**config.mk**
```make
export PLATFORM = asap7
export DESIGN_NAME = sha256_nonce_sched
export DESIGN_NICKNAME = d
export VERILOG_FILES = /design/src/rtl/sha256_nonce_sched.sv
export SDC_FILE = /design/constraint.sdc
export NUM_CORES = 1
export LEC_CHECK = 0
export ABC_AREA = 1
export BUFFER_PORTS_ARGS = -buffer_cell BUFx2_ASAP7_75t_R
export CAP_MARGIN = 20
export CORE_UTILIZATION = 60
export CORNER = BC
export CTS_CLUSTER_SIZE = 28
export DETAILED_ROUTE_END_ITERATION = 12
export GPL_ROUTABILITY_DRIVEN = 0
export PLACE_DENSITY = 0.82
export SLEW_MARGIN = 20
export SYNTH_ARGS = -nofsm -noshare
export SYNTH_HDL_FRONTEND = slang
export SYNTH_SLANG_ARGS = --single-unit
```
**constraint.sdc**
```tcl
# times in ps, capacitances in fF
create_clock -name clk -period 1256 [get_ports clk]
set_input_delay 251.2 -clock clk [delete_from_list [all_inputs] [get_ports clk]]
set_output_delay 251.2 -clock clk [all_outputs]
set_load 3 [all_outputs]
```
**src/rtl/sha256_nonce_sched.sv**
```systemverilog
// sha256_nonce_sched: issues nonce groups to NCORES fixed-latency hash
// pipelines, matches each core's head word against a masked target, and
// queues the winning nonces in a small valid/ready result FIFO.
module sha256_nonce_sched #(
  parameter int unsigned NCORES      = 4,
  parameter int unsigned PIPE_LAT    = 8,
  parameter int unsigned FIFO_DEPTH  = 4,
  parameter int unsigned STOP_ON_HIT = 0
) (
  input  logic                   clk,
  input  logic                   rst_n,
  input  logic                   start,
  input  logic                   abort,
  input  logic [31:0]            nonce_start,
  input  logic [31:0]            nonce_end,
  input  logic [31:0]            target,
  input  logic [31:0]            target_mask,
  output logic [31:0]            nonce_base,
  output logic                   issue_valid,
  input  logic [32*NCORES-1:0]   hash_head,
  output logic                   busy,
  output logic                   done,
  output logic                   res_valid,
  output logic [31:0]            res_nonce,
  input  logic                   res_ready,
  output logic [15:0]            hit_count,
  output logic                   overflow
);

  localparam int unsigned AW = $clog2(FIFO_DEPTH);

  typedef enum logic [1:0] {ST_IDLE, ST_RUN, ST_DRAIN} state_t;

  state_t              r_state;
  logic [31:0]         r_base;
  logic                r_issue;
  logic                r_done;
  logic [31:0]         r_end;
  logic [31:0]         r_target;
  logic [31:0]         r_mask;

  logic                r_mv;
  logic [NCORES-1:0]   r_mhit;
  logic [31:0]         r_mbase;

  logic [31:0]         r_mem [FIFO_DEPTH];
  logic [AW-1:0]       r_wp;
  logic [AW-1:0]       r_rp;
  logic [AW:0]         r_cnt;
  logic                r_ovf;
  logic [15:0]         r_hits;

  logic                w_lv [PIPE_LAT];
  logic [31:0]         w_lb [PIPE_LAT];
  logic                w_tap_v;
  logic [31:0]         w_tap_b;
  logic                w_any_lv;
  logic                w_in_flight;
  logic [NCORES-1:0]   w_hit;
  logic [31:0]         w_sel;
  logic [4:0]          w_nhit;
  logic                w_found;
  logic                w_push;
  logic                w_pop;
  logic                w_full;
  logic                w_push_ok;
  logic [31:0]         w_push_nonce;
  logic [16:0]         w_hits_sum;
  logic                w_last;
  logic                w_start_acc;

  assign nonce_base  = r_base;
  assign issue_valid = r_issue;
  assign busy        = (r_state != ST_IDLE);
  assign done        = r_done;
  assign res_valid   = (r_cnt != '0);
  assign res_nonce   = r_mem[r_rp];
  assign hit_count   = r_hits;
  assign overflow    = r_ovf;

  assign w_start_acc = start && !abort && (r_state == ST_IDLE);
  // 33-bit compare so a range ending near 2^32-1 never wraps back to 0.
  assign w_last      = ({1'b0, r_base} + 33'(NCORES)) > {1'b0, r_end};

  // Stage 0 of the in-flight line is the issue register itself, so the
  // group presented after edge t reaches the tap for sampling at t+PIPE_LAT.
  assign w_lv[0] = r_issue;
  assign w_lb[0] = r_base;

  for (genvar k = 1; k < PIPE_LAT; k++) begin : g_dly
    logic        r_v;
    logic [31:0] r_b;
    // In-flight valid/base delay stage; abort drops the valid bit.
    always_ff @(posedge clk or negedge rst_n) begin
      if (!rst_n) begin
        r_v <= 1'b0;
        r_b <= '0;
      end else begin
        r_v <= abort ? 1'b0 : w_lv[k-1];
        r_b <= w_lb[k-1];
      end
    end
    assign w_lv[k] = r_v;
    assign w_lb[k] = r_b;
  end

  assign w_tap_v = w_lv[PIPE_LAT-1];
  assign w_tap_b = w_lb[PIPE_LAT-1];

  // Any valid group still travelling down the delay line.
  always_comb begin
    w_any_lv = 1'b0;
    for (int unsigned k = 0; k < PIPE_LAT; k++) begin
      w_any_lv = w_any_lv | w_lv[k];
    end
  end

  assign w_in_flight = w_any_lv || r_mv;

  // Per-core masked target match, discarding nonces past the range end.
  always_comb begin
    w_hit = '0;
    for (int unsigned i = 0; i < NCORES; i++) begin
      w_hit[i] = w_tap_v
              && (((hash_head[32*i +: 32] ^ r_target) & r_mask) == '0)
              && (({1'b0, w_tap_b} + 33'(i)) <= {1'b0, r_end});
    end
  end

  // Match register: one group per cycle, valid even when nothing hit.
  always_ff @(posedge clk or negedge rst_n) begin
    if (!rst_n) begin
      r_mv    <= 1'b0;
      r_mhit  <= '0;
      r_mbase <= '0;
    end else if (abort) begin
      r_mv    <= 1'b0;
      r_mhit  <= '0;
    end else begin
      r_mv    <= w_tap_v;
      r_mhit  <= w_hit;
      r_mbase <= w_tap_b;
    end
  end

  // Lowest matching core index and total number of matching cores.
  always_comb begin
    w_sel   = '0;
    w_nhit  = '0;
    w_found = 1'b0;
    for (int unsigned i = 0; i < NCORES; i++) begin
      if (r_mhit[i]) begin
        w_nhit = w_nhit + 5'd1;
        if (!w_found) begin
          w_sel   = 32'(i);
          w_found = 1'b1;
        end
      end
    end
  end

  assign w_push       = r_mv && (|r_mhit) && !abort;
  assign w_pop        = res_valid && res_ready;
  assign w_full       = (r_cnt == (AW+1)'(FIFO_DEPTH));
  // A pop in the same cycle frees the slot, so a full FIFO still accepts.
  assign w_push_ok    = w_push && (!w_full || w_pop);
  assign w_push_nonce = r_mbase + w_sel;
  assign w_hits_sum   = {1'b0, r_hits} + 17'(w_nhit);

  // Control FSM: issue sequencing, drain and sticky completion flag.
  always_ff @(posedge clk or negedge rst_n) begin
    if (!rst_n) begin
      r_state  <= ST_IDLE;
      r_base   <= '0;
      r_issue  <= 1'b0;
      r_done   <= 1'b0;
      r_end    <= '0;
      r_target <= '0;
      r_mask   <= '0;
    end else if (abort) begin
      r_state <= ST_IDLE;
      r_issue <= 1'b0;
    end else begin
      case (r_state)
        ST_IDLE: begin
          if (start) begin
            r_end    <= nonce_end;
            r_target <= target;
            r_mask   <= target_mask;
            r_base   <= nonce_start;
            r_issue  <= 1'b1;
            r_done   <= 1'b0;
            r_state  <= ST_RUN;
          end
        end
        ST_RUN: begin
          if (w_last || ((STOP_ON_HIT != 0) && w_push_ok)) begin
            r_issue <= 1'b0;
            r_state <= ST_DRAIN;
          end else begin
            r_base <= r_base + 32'(NCORES);
          end
        end
        ST_DRAIN: begin
          if (!w_in_flight) begin
            r_done  <= 1'b1;
            r_state <= ST_IDLE;
          end
        end
        default: r_state <= ST_IDLE;
      endcase
    end
  end

  // Result FIFO pointers, occupancy, overflow and saturating hit counter.
  always_ff @(posedge clk or negedge rst_n) begin
    if (!rst_n) begin
      r_wp   <= '0;
      r_rp   <= '0;
      r_cnt  <= '0;
      r_ovf  <= 1'b0;
      r_hits <= '0;
    end else if (w_start_acc) begin
      r_wp   <= '0;
      r_rp   <= '0;
      r_cnt  <= '0;
      r_ovf  <= 1'b0;
      r_hits <= '0;
    end else begin
      if (w_push_ok) r_wp <= r_wp + AW'(1);
      if (w_pop)     r_rp <= r_rp + AW'(1);
      case ({w_push_ok, w_pop})
        2'b10:   r_cnt <= r_cnt + (AW+1)'(1);
        2'b01:   r_cnt <= r_cnt - (AW+1)'(1);
        default: r_cnt <= r_cnt;
      endcase
      if (w_push && (!w_push_ok || (w_nhit > 5'd1))) r_ovf <= 1'b1;
      if (w_push) r_hits <= w_hits_sum[16] ? '1 : w_hits_sum[15:0];
    end
  end

  // Result FIFO storage.
  always_ff @(posedge clk) begin
    if (w_push_ok) r_mem[r_wp] <= w_push_nonce;
  end

endmodule
```
# Word level (Yosys, flattened, before mapping)
# Memory sizes are Yosys's and may differ from the RTL's.
# Index checks and enable logic that the tools add are counted.
[op_classes]
magnitude_cmp = 6
mux = 50
n_bitwise = 16
n_eq_ne = 11
n_addsub = 14
reduce_logical = 42
[op_table]
columns = ["cell", "count"]
rows = [
  ["32-bit two-way mux", 7],
  ["32-bit AND", 4],
  ["32-bit logical NOT", 4],
  ["32-bit XOR", 4],
  ["33-bit by 32-bit <= comparator with 1-bit output", 3],
  ["32-bit by 2-bit adder with 33-bit output, second input constant", 2],
  ["32-bit case mux with 2 select lines", 1],
  ["16-bit two-way mux", 3],
  ["32-bit by 1-bit adder with 33-bit output, second input constant", 1],
  ["32-bit by 3-bit adder with 33-bit output, second input constant", 1],
  ["33-bit by 32-bit > comparator with 1-bit output", 1],
  ["32-bit by 3-bit adder with 32-bit output, second input constant", 1],
  ["32-bit adder", 1],
  ["32-bit <= comparator", 1],
  ["1-bit two-way mux", 22],
  ["16-bit by 5-bit adder with 17-bit output", 1],
  ["2-bit two-way mux", 8],
  ["1-bit logical AND", 15],
  ["5-bit two-way mux", 3],
  ["2-bit nonzero test", 7],
  ["5-bit by 1-bit adder with 5-bit output, second input constant", 2],
  ["3-bit != test, second input constant", 3],
  ["3-bit AND reduction", 3],
  ["3-bit nonzero test", 3],
  ["other kinds (21)", 38],
]
[totals]
ram_bits = 128
word_cells = 169
inputBits = 261
regBits = 424
n_memories = 1
[mem_list]
columns = ["name", "words", "width", "rd", "rd_clocked_by_memory_dff", "wr", "line", "text"]
rows = [
  ["r_mem", 4, 32, 1, 0, 1, "46", "logic [31:0] r_mem [FIFO_DEPTH];"],
]

# Longest topological paths before layout
# Gate-level depths: netlist of the first run.
[logic_depth]
ltp_word = 12
mapped_depth = 20

# Worst setup path before layout of the first run
# Ideal clock, no wire load.
[synth_path]
kind = "input to register"
startpoint = "input abort"
endpoint = "memory r_mem[0][30]"
arrival_ps = 449.1
path_stages = 10
setup_ps = 14.7
path_slack_ps = 792.2
cell_sequence = "BUFx2 -> NOR2x1 -> OAI21x1 -> NOR2x1 -> AND3x1 -> BUFx2 -> INVx1 -> BUFx2 -> AND2x2 -> AOI21x1"
[synth_between]
elab_chain_len = 5
[synth_lines]
columns = ["item", "line", "text"]
rows = [
  ["start, declared", "13", "input logic abort,"],
  ["1-bit logical NOT", "162", "assign w_push = r_mv && (|r_mhit) && !abort;"],
  ["1-bit logical AND", "162", ""],
  ["1-bit logical AND", "166", "assign w_push_ok = w_push && (!w_full || w_pop);"],
  ["1-bit two-way mux", "244", "if (w_push_ok) r_mem[r_wp] <= w_push_nonce;"],
  ["1-bit two-way mux (implied by the code)", "244", ""],
  ["end, declared", "46", ""],
]
# No other way between the ends.

# Final worst setup path of the first run
[layout_path]
startpoint = "register r_rp[0]"
endpoint = "output res_nonce[30]"
[layout_between]
elab_chain_len = 1
[layout_lines]
columns = ["item", "line", "text"]
rows = [
  ["start, declared", "48", "logic [AW-1:0] r_rp;"],
  ["start signal, assigned", "231", "if (w_pop) r_rp <= r_rp + AW'(1);"],
  ["memory read 4 x 32 bit", "--", ""],
  ["end, declared", "24", "output logic [31:0] res_nonce,"],
]
# No other way between the ends.

==> summary.md, run 1 <==
| Metric | Value |
|---|---|
| Hold Path Depth | 1 |
| Simple-Gate Fraction of Synth Area | 0.237 |
| CP max stage cell | BUFx3 |
| Mapped Area | 464 µm² |
| Top cells by area, synth | DFFASRHQNx1 35%, DFFHQNx1 8.1%, AO21x1 7.2% |
| RSZ-0062 raised after global routing | no |
| Grt total ovfl | 0 |
| WP data required | 1005 ps |
| Power per Cell Area | 6570 nW/µm² |
| Max Cap Viol | 0 |
| GRT Overall Usage | 0.133 |
| Critical path depth | 6 |
| Largest net degree at the start of global routing | 129 |
| First-pass GRT wire length | 15300 µm |
| Worst-path clk slew | 15 ps |
| Final WL | 10000 µm |
| Nets | 4388 |
| Min-delay src | g_dly[6].r_b[29] |
| Area leader, netlist | DFFASRHQNx1 |
| Final ANT Viol Nets | 0 |
| Number of distinct library cells after synthesis | 40 |
| Antenna cells | 0 |
| Ys Warns | 1 |
| Fraction of synthesized cell area in xor and xnor cells | 0.0644 |
| Vias in the first global route | 28.9k |
| # rows | 102 |
| DR iter-0 viols | 772 |
| CTS tree | built |
| Reg2Reg Setup Slack | 775 ps |
| Clk sinks | 552 |
| Run status | finished clean |
| Multi-input logic area | 230 µm² |
| Top_reg_cell synth | DFFASRHQNx1 |
| Critical path cell sequence | INVx1 > BUFx3 > AO21x1 > AO21x1 > NAND2x1 > BUFx2 |
| Min-Delay Path Class | flop to flop |
| Buf+Inv Stages, Crit Path | 3 |
| Final Hold Viols | 0 |
| Main combinational cell family by area after synthesis | simple AND/OR/NAND/NOR gates |
| Post-synthesis compound-gate area fraction | 0.188 |
| Final Critical Period | 555 ps |
| Core ar. | 764 µm² |
| Synth top area share | 0.347 |
| Syn avg cell area | 0.134 µm² |
| Storage cell area | 198 µm² |
| Adder-cell share of the synthesized area | 0.00755 |
| Post-synth ARST share | 0.768 |
| Syn Inst Count | 3460 |
| Area growth, synth to finish | 12.2% |
| Vias per std cell | 7.33 |
| R2R Path Start | nonce_base[2] |
| DRC Markers | 0 |
| CTS Hold Bufs | 0 |
| Routed len/inst | 2.27 µm |
| Most frequent cells in the layout | 529 x INVx1, 424 x DFFASRHQNx1, 424 x TIEHIx1, 382 x AO21x1, 346 x NAND2x1 |
| Share of cells above drive strength 1 | 0.211 |
| Critical path type | flop to output pin |
| Most used cell, CP | AO21x1 |
| Worst skew pair latency | 85 ps |
| DP Wirelength | 7840 µm |
| Crit path largest cell delay | 45 ps |
| Cells on worst reg2reg path | 17 |
| # fillers | 3993 |
| FF+latch count, synth | 552 |
| Final setup violation count | 0 |
| DIE HEIGHT | 29.8 µm |
| Vias after detailed routing | 32.3k |
| Critical Path Fanout Max | 56 |
| PostCTS Resize Cnt | 0 |
| Critical Path Start Type | flop |
| Post-CTS Repair Setup Buffers | 0 |
| Leak Pwr | 269 nW |
| CTS Buf Count | 29 |
| Commonest non-fill, non-tap cell in the layout | INVx1 |
| Worst-Margin Slew | 271 ps |
| Crit. End Element | output pin |
| Peak Freq | 1800 MHz |
| R2R Path End | nonce_base[25] |
| Final Cycle Share | 0.442 |
| Pins Over Slew Limit | 0 |
| Die extent in x | 29.8 µm |
| Critical path arrival | 304 ps |
| H-tree lvl count | 1 |
| Power, Total | 3.42 mW |
| Clk_skew | 14.1 ps |
| Worst Hold Path EP | g_dly[7].r_b[29] |
| Register area share after synthesis | 0.427 |
| Post-Route Setup TNS | 0 ps |
| IO buf count | 345 |
| Die ar. | 888 µm² |
| CTS max path bufs | 3 |
| Critical path's top delay family | buffers and inverters |
| Worst vdd ir | 2.80 mV |
| Drt pass-1 iters | 4 |
| Slew HR | 0.153 |
| Root Driver | BUFx8 |
| Io pins | 346 |
| Starting Density | 0.606 |
## cell families (layout without fill, tap and decap cells)
group	after synthesis	in the layout
flops	552	552
xor+xnor	186	186
compound gates	838	838
simple gates	1169	1169
buf+inv	689	953
fa+ha+maj	25	25
other cells	1	424
## worst register-to-register path: cells and delay by family, from the launching register on
kind | cells | stage delay [ps]
and+or+nand+nor | 12 | 297
DFF | 1 | 60
AOI/OAI and AO/OA | 3 | 48
buffers and inverters | 1 | 33
xor gates and xnor gates | 1 | 27
## where the power goes
part,switching (mW),internal (mW)
Clock,0.255,0.267
Sequential,0.223,0.951
Combinational,0.971,0.751
## per-layer routing
metal,routed length (µm),track usage,vias to the layer above
M7,0,0,-
M6,0,0,2
M5,459,0.0336,4
M4,1260,0.0308,369
M3,4760,0.264,2241
M2,3530,0.327,17694
M1,-,-,11985
## cells in the mapped netlist (all sizes together), types with 110 or more instances
| master | instances |
|---|---|
| INV | 534 |
| DFFASRHQN | 424 |
| AO21 | 382 |
| NAND2 | 351 |
| NOR2 | 308 |
| AOI21 | 191 |
| AND3 | 175 |
| BUF | 155 |
| OAI21 | 155 |
| AND2 | 143 |
| DFFHQN | 128 |
| XOR2 | 110 |
## flip-flops by register name (all words and copies together) (netlist names)
signal       cells
g_dly.r_b      224
r_state          2
g_dly.r_v        7
r_mask          32
issue_valid      1
r_mbase         32
r_rp             2
r_cnt            3
r_mem          128
r_mhit           4
r_target        32
r_mv             1
done             1
overflow         1
r_end           32
hit_count       16
r_wp             2
nonce_base      32
## cell type report
| type | count | share of cell area |
|---|---|---|
| Sequential cell | 552 | 0.381 |
| Clock inverter | 16 | 0.00678 |
| Tie cell | 424 | 0.0357 |
| Timing Repair Buffer | 365 | 0.0530 |
| Multi-Input combinational cell | 2218 | 0.443 |
| Tap cell | 256 | 0.0144 |
| Inverter | 534 | 0.0450 |
| Clock buffer | 38 | 0.0212 |
## worst max-delay path by stage
stage	startpoint	slack [ps]	to
final	r_rp[0]	701	res_nonce[30]
after global routing	r_rp[0]	690	res_nonce[30]
after floorplan	abort	792	r_mem[0][30]
after CTS	r_rp[0]	709	res_nonce[25]
after detailed placement	abort	657	hit_count[12]
after global placement	abort	660	hit_count[12]
## through the flow
stage,worst slack [ps],instance area [µm²],util,hold WS (ps),instances
final,701,520,0.680,24.7,4403
after global routing,690,520,0.680,23.5,4403
after CTS,709,519,0.680,22.7,4401
after detailed placement,657,505,0.661,31.1,4347
after global placement,660,505,0.661,30.9,4347
after floorplan,792,482,-,30.8,3883
No activity file was read; power rests on OpenSTA's default activity.
==> run 2: changes to the inputs <==
- ABC_AREA: 1 -> 0
- PLACE_DENSITY: 0.82 -> 0.83
- clock period: 1256 -> 560 ps (I/O delays scaled with it)
==> summary.md, run 2 <==
| Metric | Value |
|---|---|
| Final ANT Viol Nets | 0 |
| Vias in the first global route | 26.7k |
| FF+latch count, synth | 552 |
| GRT Overall Usage | 0.136 |
| Top-count cell post-synth | DFFASRHQNx1 |
| Pins Over Slew Limit | 0 |
| Top_reg_cell synth | DFFASRHQNx1 |
| Io pins | 346 |
| PostCTS Resize Cnt | 0 |
| Syn avg cell area | 0.145 µm² |
| Mapped Area | 433 µm² |
| # rows | 99 |
| Core ar. | 716 µm² |
| Vias per std cell | 7.69 |
| Power per Cell Area | 15300 nW/µm² |
| Starting Density | 0.604 |
| Nets | 3902 |
| Die ar. | 832 µm² |
| Crit. End Element | flop |
| Non-filler cells, final | 3906 |
| GR Layer Usage M4 | 0.0412 |
| Final Cell Area | 486 µm² |
| Syn Inst Count | 2985 |
| Vias after detailed routing | 30.0k |
| Die extent in x | 28.9 µm |
| Crit path largest cell delay | 72 ps |
| Dpl cell area | 474 µm² |
| GRT busiest layer | M2 |
| Final Cycle Share | 0.915 |
| Ys Warns | 1 |
| Top cells by area, synth | DFFASRHQNx1 37%, DFFHQNx1 8.6%, AO21x1 7.6% |
| Biggest regs | g_dly.r_b x224, r_mem x128 |
| Final setup violation count | 0 |
| Comb pwr share | 0.472 |
| Critical path type | flop to flop |
| CTS Buf Count | 28 |
| Peak Freq | 1950 MHz |
| DP Wirelength | 7410 µm |
| Clock Power Share | 0.142 |
| Internal power | 4.64 mW |
| Critical path arrival | 575 ps |
| Sequential cell fraction of total power | 0.387 |
| Most flops, register | g_dly.r_b |
| Clk sinks | 552 |
| Register area share after synthesis | 0.458 |
| Final Critical Period | 512 ps |
| Share of cells above drive strength 1 | 0.293 |
| WP data required | 623 ps |
| Largest net degree at the start of global routing | 115 |
| Final WL | 9620 µm |
| Grt M2 use | 0.318 |
| Critical Path Start Type | flop |
| Grt total ovfl | 0 |
| DIE HEIGHT | 28.9 µm |
| H-tree lvl count | 1 |
| Run status | finished clean |
| Switching part of the total power | 0.377 |
| Power, Total | 7.46 mW |
| Most used cell, CP | OR4x1 |
| Number of distinct library cells after synthesis | 48 |
| Critical Path Fanout Max | 24 |
| IO buf count | 345 |
| Worst vdd ir | 5.81 mV |
| Top cell types by occurrence after synthesis | 424 x DFFASRHQNx1, 388 x INVx1, 374 x AO21x1 |
| Worst-path clk slew | 17 ps |
| Area leader, netlist | DFFASRHQNx1 |
| Drt pass-1 iters | 5 |
| RSZ-0062 raised after global routing | no |
| Leak Pwr | 251 nW |
| Min-Delay Path Class | flop to flop |
| CTS max path bufs | 3 |
| First-pass GRT wire length | 14500 µm |
| Most frequent cells in the layout | 424 x DFFASRHQNx1, 424 x TIEHIx1, 388 x INVx1, 374 x AO21x1, 350 x BUFx2 |
| Max Cap Viol | 0 |
| CTS Hold Bufs | 0 |
| Root Driver | BUFx8 |
| M3 Use GR | 0.274 |
| Final core occ | 0.679 |
| Worst-Margin Slew | 266 ps |
| Area growth, synth to finish | 12.4% |
| Post-synth ARST share | 0.768 |
| DR iter-0 viols | 908 |
| Worst skew pair latency | 82 ps |
| Final Hold Viols | 0 |
| Sw power | 2.81 mW |
| Post-Route Setup TNS | 0 ps |
| Synth top area share | 0.372 |
| CTS tree | built |
| Post-CTS Repair Setup Buffers | 0 |
| Critical path cell sequence | OR4x1 > NOR3x1 > BUFx3 > AND3x1 > OR4x1 > AOI211x1 > OA221x2 > OR2x2 > OR4x1 > AND3x4 > INVx4 > AO221x1 |
| DRC Markers | 0 |
| Antenna cells | 0 |
| Clk_skew | 11.5 ps |
| Placed cell count | 3855 |
| Routed len/inst | 2.46 µm |
| Largest register FFs | 224 |
| CP max stage cell | DFFASRHQNx1 |
| Slew HR | 0.169 |
-- run 2: cell count changes in the layout (fill, tap and decap cells not counted), moves of 46 or more --
| cell | change |
|---|---|
| XOR2x2 | +61 |
| AND3x1 | -116 |
| OA21x2 | +46 |
| OAI21x1 | -103 |
| AOI21x1 | -158 |
| OA22x2 | +57 |
| OR3x1 | +58 |
| INVx1 | -141 |
| NAND2x1 | -238 |
| OA211x2 | +65 |
-- run 2: through the flow --
step	hold slack, ps	setup WS, ps
4_1_cts	22.4	60.4
2_1_floorplan	30.8	121
5_1_grt	24.6	37.0
3_5_place_dp	31.1	62.5
6_report	24.5	47.6
3_3_place_gp	30.9	66.9
-- run 2: worst max-delay path, delay by kind of cell (launching register included) --
family / cells / cell delay (ps)
flip-flops: 1 / 72
buffers and inverters: 2 / 54
AND/OR/NAND/NOR: 7 / 282
AO/OA/AOI/OAI: 3 / 75
-- run 2: cell type report --
type | instances | area, µm²
Clock inverter | 10 | 1.36
Tap cell | 248 | 7.23
Clock buffer | 40 | 10.5
Sequential cell | 552 | 198
Tie cell | 424 | 18.5
Inverter | 389 | 17.1
Fill cell | 3600 | 230
Multi-Input combinational cell | 1872 | 205
Timing Repair Buffer | 371 | 28.6
-- run 2: final timing paths --
kind | cells after the start | endpoint | startpoint | slack (ps)
worst max-delay path | 12 | nonce_base[6] | nonce_base[2] | 48
worst min register to register | 1 | g_dly[5].r_b[17] | g_dly[4].r_b[17] | 24
min in group asynchronous | 1 | g_dly[7].r_b[18] | rst_n | 30
worst max register to register | 12 | nonce_base[6] | nonce_base[2] | 48
worst min-delay path | 1 | g_dly[5].r_b[17] | g_dly[4].r_b[17] | 24
max in group asynchronous | 3 | r_target[16] | rst_n | 321
-- run 2: cell families (layout without fill, tap and decap cells) --
group,Yosys count,count (layout),share of synthesized area
AOI/OAI and AO/OA,783,783,0.199
xor gates and xnor gates,243,243,0.0901
adders and majority gates,18,18,0.00596
buffers and inverters,560,810,0.0691
DFF,552,552,0.458
other,1,424,0.000101
and+or+nand+nor,828,828,0.178
-- run 2: metal layers --
metal  up-vias  routed length (µm)
M1       10886                   -
M2       16261                3090
M3        2563                4670
M4         327                1440
M5           0                 416
M6           0                   0
M7           -                   0
-- run 2: power groups by stage --
| stage | logic, mW | clock network, mW | registers [mW] |
|---|---|---|---|
| after floorplan | 3.21 | 0 | 2.61 |
| after detailed placement | 3.47 | 0 | 2.91 |
| after CTS | 3.48 | 1.06 | 2.87 |
| after global routing | 3.64 | 1.10 | 2.91 |
| final | 3.52 | 1.06 | 2.88 |
| after global placement | 3.44 | 0 | 2.90 |
